<file path="config.mk">
export PLATFORM = ihp-sg13g2
export DESIGN_NAME = decode_stage
export DESIGN_NICKNAME = d
export VERILOG_FILES = /design/src/rtl/decode_stage.sv
export SDC_FILE = /design/constraint.sdc
export NUM_CORES = 2
export LEC_CHECK = 0
export BUFFER_PORTS_ARGS = -buffer_cell sg13g2_buf_4
export CAP_MARGIN = 25
export CORE_UTILIZATION = 56
export CTS_BUF_LIST = sg13g2_buf_4 sg13g2_buf_8
export DETAILED_ROUTE_END_ITERATION = 10
export GPL_ROUTABILITY_DRIVEN = 0
export PLACE_DENSITY = 0.81
export SLEW_MARGIN = 5
export SYNTH_ARGS = -nofsm -noshare
export SYNTH_HDL_FRONTEND = slang
export SYNTH_SLANG_ARGS = --single-unit
</file>
<file path="constraint.sdc">
create_clock -name clk -period 23 [get_ports clk]
set_input_delay 4.6 -clock clk [delete_from_list [all_inputs] [get_ports clk]]
set_output_delay 4.6 -clock clk [all_outputs]
set_load 0.02 [all_outputs]
</file>
<file path="src/rtl/decode_stage.sv">
`default_nettype none
// decode_stage: MIPS32 decode with register file, WB bypass, load-use interlock
// and a registered ID/EX output behind a valid/ready handshake.  Rev 1.0
module decode_stage #(
  parameter int DATA_W      = 32,
  parameter int REG_COUNT   = 32,
  parameter int STALL_CNT_W = 16,
  localparam int AW         = $clog2(REG_COUNT)
) (
  input  logic                   clk,
  input  logic                   rst,
  input  logic                   in_valid,
  output logic                   in_ready,
  input  logic [31:0]            in_inst,
  input  logic [31:0]            in_pc,
  input  logic                   flush,
  input  logic                   wb_en,
  input  logic [AW-1:0]          wb_addr,
  input  logic [DATA_W-1:0]      wb_data,
  output logic                   ex_valid,
  input  logic                   ex_ready,
  output logic                   ex_reg_write,
  output logic                   ex_mem_to_reg,
  output logic                   ex_mem_write,
  output logic                   ex_branch,
  output logic                   ex_alu_src,
  output logic [3:0]             ex_alu_control,
  output logic                   ex_branch_taken,
  output logic [DATA_W-1:0]      ex_rd1,
  output logic [DATA_W-1:0]      ex_rd2,
  output logic [DATA_W-1:0]      ex_imm,
  output logic [4:0]             ex_shamt,
  output logic [AW-1:0]          ex_dest,
  output logic [31:0]            ex_pc,
  output logic                   ex_illegal,
  output logic [STALL_CNT_W-1:0] stall_count
);

  localparam logic [5:0] OP_RTYPE = 6'h00;
  localparam logic [5:0] OP_ADDIU = 6'h09;
  localparam logic [5:0] OP_LW    = 6'h23;
  localparam logic [5:0] OP_SW    = 6'h2B;
  localparam logic [5:0] OP_BEQ   = 6'h04;
  localparam logic [5:0] OP_LUI   = 6'h0F;

  localparam logic [5:0] FN_SLL   = 6'h00;
  localparam logic [5:0] FN_ADDU  = 6'h21;
  localparam logic [5:0] FN_SUBU  = 6'h23;
  localparam logic [5:0] FN_AND   = 6'h24;
  localparam logic [5:0] FN_OR    = 6'h25;
  localparam logic [5:0] FN_SLT   = 6'h2A;

  localparam logic [3:0] ALU_AND  = 4'd0;
  localparam logic [3:0] ALU_OR   = 4'd1;
  localparam logic [3:0] ALU_ADD  = 4'd2;
  localparam logic [3:0] ALU_SUB  = 4'd6;
  localparam logic [3:0] ALU_SLT  = 4'd7;
  localparam logic [3:0] ALU_SLL  = 4'd8;
  localparam logic [3:0] ALU_LUI  = 4'd9;

  logic [DATA_W-1:0] regs [REG_COUNT];

  logic [5:0]        opcode;
  logic [5:0]        funct;
  logic [AW-1:0]     rs_a;
  logic [AW-1:0]     rt_a;
  logic [AW-1:0]     rd_a;
  logic [DATA_W-1:0] imm_se;
  logic [DATA_W-1:0] imm_lui;
  logic [DATA_W-1:0] rd1;
  logic [DATA_W-1:0] rd2;
  logic              wb_hit;

  logic              dec_reg_write;
  logic              dec_mem_to_reg;
  logic              dec_mem_write;
  logic              dec_branch;
  logic              dec_alu_src;
  logic [3:0]        dec_alu_control;
  logic [DATA_W-1:0] dec_imm;
  logic [AW-1:0]     dec_dest;
  logic              dec_illegal;
  logic              use_rs;
  logic              use_rt;

  logic              hazard;
  logic              load_en;

  assign opcode = in_inst[31:26];
  assign funct  = in_inst[5:0];
  assign rs_a   = in_inst[21 +: AW];
  assign rt_a   = in_inst[16 +: AW];
  assign rd_a   = in_inst[11 +: AW];
  assign wb_hit = wb_en && (wb_addr != '0);

  // LUI result is a 32-bit value, sign-extended from bit 31 when DATA_W > 32.
  always_comb begin
    imm_se          = {DATA_W{in_inst[15]}};
    imm_se[15:0]    = in_inst[15:0];
    imm_lui         = {DATA_W{in_inst[15]}};
    imm_lui[31:0]   = {in_inst[15:0], 16'h0000};
  end

  always_comb begin
    if (rs_a == '0)                 rd1 = '0;
    else if (wb_hit && wb_addr == rs_a) rd1 = wb_data;
    else                            rd1 = regs[rs_a];
    if (rt_a == '0)                 rd2 = '0;
    else if (wb_hit && wb_addr == rt_a) rd2 = wb_data;
    else                            rd2 = regs[rt_a];
  end

  always_comb begin
    dec_reg_write   = 1'b0;
    dec_mem_to_reg  = 1'b0;
    dec_mem_write   = 1'b0;
    dec_branch      = 1'b0;
    dec_alu_src     = 1'b0;
    dec_alu_control = ALU_AND;
    dec_imm         = imm_se;
    dec_dest        = '0;
    dec_illegal     = 1'b0;
    use_rs          = 1'b1;
    use_rt          = 1'b0;
    case (opcode)
      OP_RTYPE: begin
        use_rt        = 1'b1;
        dec_reg_write = 1'b1;
        dec_dest      = rd_a;
        case (funct)
          FN_SLL: begin
            dec_alu_control = ALU_SLL;
            use_rs          = 1'b0;
          end
          FN_ADDU: dec_alu_control = ALU_ADD;
          FN_SUBU: dec_alu_control = ALU_SUB;
          FN_AND:  dec_alu_control = ALU_AND;
          FN_OR:   dec_alu_control = ALU_OR;
          FN_SLT:  dec_alu_control = ALU_SLT;
          default: begin
            dec_reg_write = 1'b0;
            dec_dest      = '0;
            dec_illegal   = 1'b1;
          end
        endcase
      end
      OP_ADDIU: begin
        dec_alu_control = ALU_ADD;
        dec_alu_src     = 1'b1;
        dec_reg_write   = 1'b1;
        dec_dest        = rt_a;
      end
      OP_LW: begin
        dec_alu_control = ALU_ADD;
        dec_alu_src     = 1'b1;
        dec_mem_to_reg  = 1'b1;
        dec_reg_write   = 1'b1;
        dec_dest        = rt_a;
      end
      OP_SW: begin
        dec_alu_control = ALU_ADD;
        dec_alu_src     = 1'b1;
        dec_mem_write   = 1'b1;
        use_rt          = 1'b1;
      end
      OP_BEQ: begin
        dec_alu_control = ALU_SUB;
        dec_branch      = 1'b1;
        use_rt          = 1'b1;
      end
      OP_LUI: begin
        dec_alu_control = ALU_LUI;
        dec_alu_src     = 1'b1;
        dec_reg_write   = 1'b1;
        dec_dest        = rt_a;
        dec_imm         = imm_lui;
        use_rs          = 1'b0;
      end
      default: dec_illegal = 1'b1;
    endcase
  end

  assign hazard   = ex_valid && ex_mem_to_reg && (ex_dest != '0) &&
                    ((use_rs && rs_a == ex_dest) || (use_rt && rt_a == ex_dest));
  assign load_en  = ex_ready || !ex_valid;
  assign in_ready = load_en && (flush || !hazard);

  always_ff @(posedge clk or posedge rst) begin
    if (rst) begin
      for (int i = 0; i < REG_COUNT; i++) regs[i] <= '0;
    end else if (wb_hit) begin
      regs[wb_addr] <= wb_data;
    end
  end

  // Flush and bubble only clear ex_valid; the payload fields are don't-care then.
  always_ff @(posedge clk or posedge rst) begin
    if (rst) begin
      ex_valid        <= 1'b0;
      ex_reg_write    <= 1'b0;
      ex_mem_to_reg   <= 1'b0;
      ex_mem_write    <= 1'b0;
      ex_branch       <= 1'b0;
      ex_alu_src      <= 1'b0;
      ex_alu_control  <= '0;
      ex_branch_taken <= 1'b0;
      ex_rd1          <= '0;
      ex_rd2          <= '0;
      ex_imm          <= '0;
      ex_shamt        <= '0;
      ex_dest         <= '0;
      ex_pc           <= '0;
      ex_illegal      <= 1'b0;
    end else if (load_en) begin
      if (flush) begin
        ex_valid <= 1'b0;
      end else if (in_valid && !hazard) begin
        ex_valid        <= 1'b1;
        ex_reg_write    <= dec_reg_write;
        ex_mem_to_reg   <= dec_mem_to_reg;
        ex_mem_write    <= dec_mem_write;
        ex_branch       <= dec_branch;
        ex_alu_src      <= dec_alu_src;
        ex_alu_control  <= dec_alu_control;
        ex_branch_taken <= dec_branch && (rd1 == rd2);
        ex_rd1          <= rd1;
        ex_rd2          <= rd2;
        ex_imm          <= dec_imm;
        ex_shamt        <= in_inst[10:6];
        ex_dest         <= dec_dest;
        ex_pc           <= in_pc;
        ex_illegal      <= dec_illegal;
      end else begin
        ex_valid <= 1'b0;
      end
    end
  end

  always_ff @(posedge clk or posedge rst) begin
    if (rst) begin
      stall_count <= '0;
    end else if (in_valid && hazard && !flush && !(&stall_count)) begin
      stall_count <= stall_count + 1'b1;
    end
  end

endmodule
`default_nettype wire
</file>
==> results.cfg <==
[worst_setup_path]
critPathBufInv = 2
cpMaxStageDelayCell = nand3_1
crit_fanout = 4
path_class = primary input to output port
cp_top_family = simple AND/OR/NAND/NOR gates
worstPathRequired_ns = 18.40
end_kind = output port
cpPeakStageDelay_ns = 0.30
arrival_ns = 5.98
worst_setup_path_start_kind = primary input
crit_chain = buf_4 > xor2_1 > nor3_1 > nand3_1 > o21ai_1 > nand4_1 > nor2_1 > nor2_1 > buf_4

[grt]
grt.total_usage = 0.1534
grt_pass1_wl_um = 405400
antenna_found_initial = 0
overflow = 0
grt_max_degree = 17
grt_pass1_vias = 44690

[timing]
slew-limit-headroom = 0.3315
slew_violations = 0
setup_viol = 0
tightest_slew_ns = 1.676
setup_tns_ns = 0
fmax_mhz = 94.49
fin_skew_ns = 0.01439
post-route-period-util = 0.4601
drv_fanout = 1
rsz0062_at_grt = false
hold_ws_ns = 0.2878
period_minus_slack_ns = 10.58
timing.final.ws_setup_ns = 12.42
hold_viol = 0

[die]
die_h_um = 485.7
die_w_um = 485.7
io_pins = 274
fp.dieArea_um2 = 235900
taps = 0
start_util = 0.5665
coreArea_um2 = 200800
row_count = 118

[drt]
detail_route.vias_per_cell = 8.377
drtIter0Drc = 4124
drtPass1Iterations = 5
wl_metal2_um = 127300
vias = 45530
wl_metal4_um = 22020
drc = 0
wl_per_cell_um = 53.30
drt_wl_total_um = 289700
drtAntennaViolNets = 0
wl_metal3_um = 138900

[clocking]
postCtsSetupRepairBufs = 0
clk_latency_ns = 0.48
cts.repair.resized = 0
holdBufCountCts = 0
path_clk_slew_ns = 0.03
clock_path_buffers = 4
cts_tree = done
htreeDepth = 5
cts_root_buf = buf_8
cts_made_buffers = 194
cts.sinks = 1158

[placed_design]
hpwl_um = 218800
pre_cts_ws_ns = 12.44
port-buffer-count = 273

[yosys]
synth_mux_area_frac = 0.3294
synth_comb_area_leader = multiplexers
ys_ff_latch = 1158
ys_seq_area_frac = 0.4986
yosys.area_share.simple = 0.05478
syn_area_um2 = 113800
synth_compound_gate_area_share = 0.05029
syn-mean-instance-area_um2 = 24.18
yosys.cell_types.count = 40
synth_xor_area_frac = 0.008293
ys.flop_type = dfrbpq_1
ys_warn_count = 1
synthCells = 4706
mappedNetlistNets = 4813

[pwr]
power_density_nw_per_um2 = 44.68
peakVddDrop_mv = 1.177
internal_power_mw = 4.355
p_seq_frac = 0.626
power.total_mw = 5.451
p_sw_mw = 1.089
power_switching_share = 0.1999
clockPowerShare = 0.221
p_comb_frac = 0.152
p_leak_nw = 5851

[finish]
final_nets = 5528
largest_register_ffs = 992
regMostFlops = regs
area_delta_synth_final_pct = 7.234
diodes = 0
drive_gt1_frac = 0.09144
fill_cells = 9131

[min_path]
hold_path_class = flop to flop

[run_status]
violations = max-fanout violations
status = finished, violations left

[run]
max-cap-violations = 0
[power groups by stage]
stage / Sequential [mW] / Clock, mW / Combinational, mW
2_1_floorplan: 3.49 / 0 / 0.574
3_3_place_gp: 3.41 / 0 / 0.794
3_5_place_dp: 3.43 / 0 / 0.811
4_1_cts: 3.40 / 1.18 / 0.816
5_1_grt: 3.44 / 1.26 / 0.875
6_report: 3.41 / 1.21 / 0.830
[cells in the final DEF, fill, tap and decap left out, types with 3 or more instances in the layout]
master	synthesis	layout
buf_1	281	802
or2_1	11	11
buf_4	105	273
xnor2_1	31	31
inv_1	30	29
nand3_1	54	54
a21oi_1	89	89
xor2_1	34	34
a21o_1	26	26
inv_2	1	3
nand3b_1	6	6
nor3_1	56	56
nand4_1	24	24
or3_1	11	11
nor2b_2	3	3
mux4_1	413	413
and2_1	23	23
o21ai_1	270	270
buf_8	88	209
nand2_1	252	252
a22oi_1	75	75
and4_1	4	4
dfrbpq_1	1158	1158
a221oi_1	90	90
mux2_1	1198	1198
nand2b_1	78	78
or4_1	6	6
nor4_1	20	20
nor2b_1	52	52
nor2_1	124	124
[synthesized netlist by cell type (54+ instances only)]
cell      count  share of area
buf_2        79         0.0063
mux2_1     1198           0.19
buf_8        88          0.018
mux4_1      413           0.14
nand2_1     252          0.016
a22oi_1      75         0.0072
nand3_1      54         0.0043
o21ai_1     270          0.022
nor3_1       56         0.0045
buf_4       105          0.013
buf_1       281          0.018
a221oi_1     90          0.011
nor2_1      124         0.0079
a21oi_1      89         0.0071
dfrbpq_1   1158           0.50
nand2b_1     78         0.0062
[kinds of logic (layout without fill, tap and decap cells)]
family          after synthesis  after routing
mux                        1611           1611
simple gates                733            733
compound gates              551            551
xor+xnor                     65             65
buf+inv                     588           1317
flops                      1158           1158
[final cells by class]
class	count	area, µm²	area share
repair buffers	1075	9783	0.08019
clock inverters	1	7.258	0.00005949
clock buffers	209	4930	0.04041
multi-input cells	2960	50370	0.4129
flip-flops and latches	1158	56730	0.4650
inverters	32	183.3	0.001502
[final timing paths]
check / from / to / slack, ns / depth (start not counted)
setup / recovery: in_inst[25] / in_ready / 12.42 / 9
hold / removal: ex_rd2[26]$_DFFE_PP0P_ / ex_rd2[26]$_DFFE_PP0P_ / 0.29 / 2
setup reg to reg: ex_dest[4]$_DFFE_PP0P_ / ex_rd1[6]$_DFFE_PP0P_ / 19.80 / 13
hold reg to reg: ex_rd2[26]$_DFFE_PP0P_ / ex_rd2[26]$_DFFE_PP0P_ / 0.29 / 2
max in group asynchronous: rst / regs[163]$_DFFE_PP0P_ / 16.23 / 12
min in group asynchronous: rst / regs[148]$_DFFE_PP0P_ / 4.38 / 2
[per-stage QoR]
step                        util  instance area [µm²]  cells
after floorplan                -               113800   4706
after global placement    0.5829               117100   5225
after detailed placement  0.5829               117100   5225
after CTS                 0.6075               122000   5435
after global routing      0.6075               122000   5435
final                     0.6075               122000   5435
[worst register-to-register path, stage by stage, from the launching register on]
cell and delay (ns):
dfrbpq_1 0.30, xor2_1 0.21, nor3_1 0.18, nand3_1 0.30
o21ai_1 0.17, nand4_1 0.25, nand3b_1 0.26, buf_1 0.25
buf_1 0.19, buf_1 0.16, buf_1 0.20, buf_1 0.20
buf_1 0.22, mux2_1 0.20
[routing by layer]
| metal | track usage | part of all wire | up-vias |
|---|---|---|---|
| Metal5 | 0.001264 | 0.0053 | - |
| Metal1 | - | - | 20260 |
| Metal4 | 0.01581 | 0.076 | 127 |
| Metal3 | 0.2634 | 0.48 | 2576 |
| Metal2 | 0.3398 | 0.44 | 22570 |
Power figures use the tool's default switching activity.
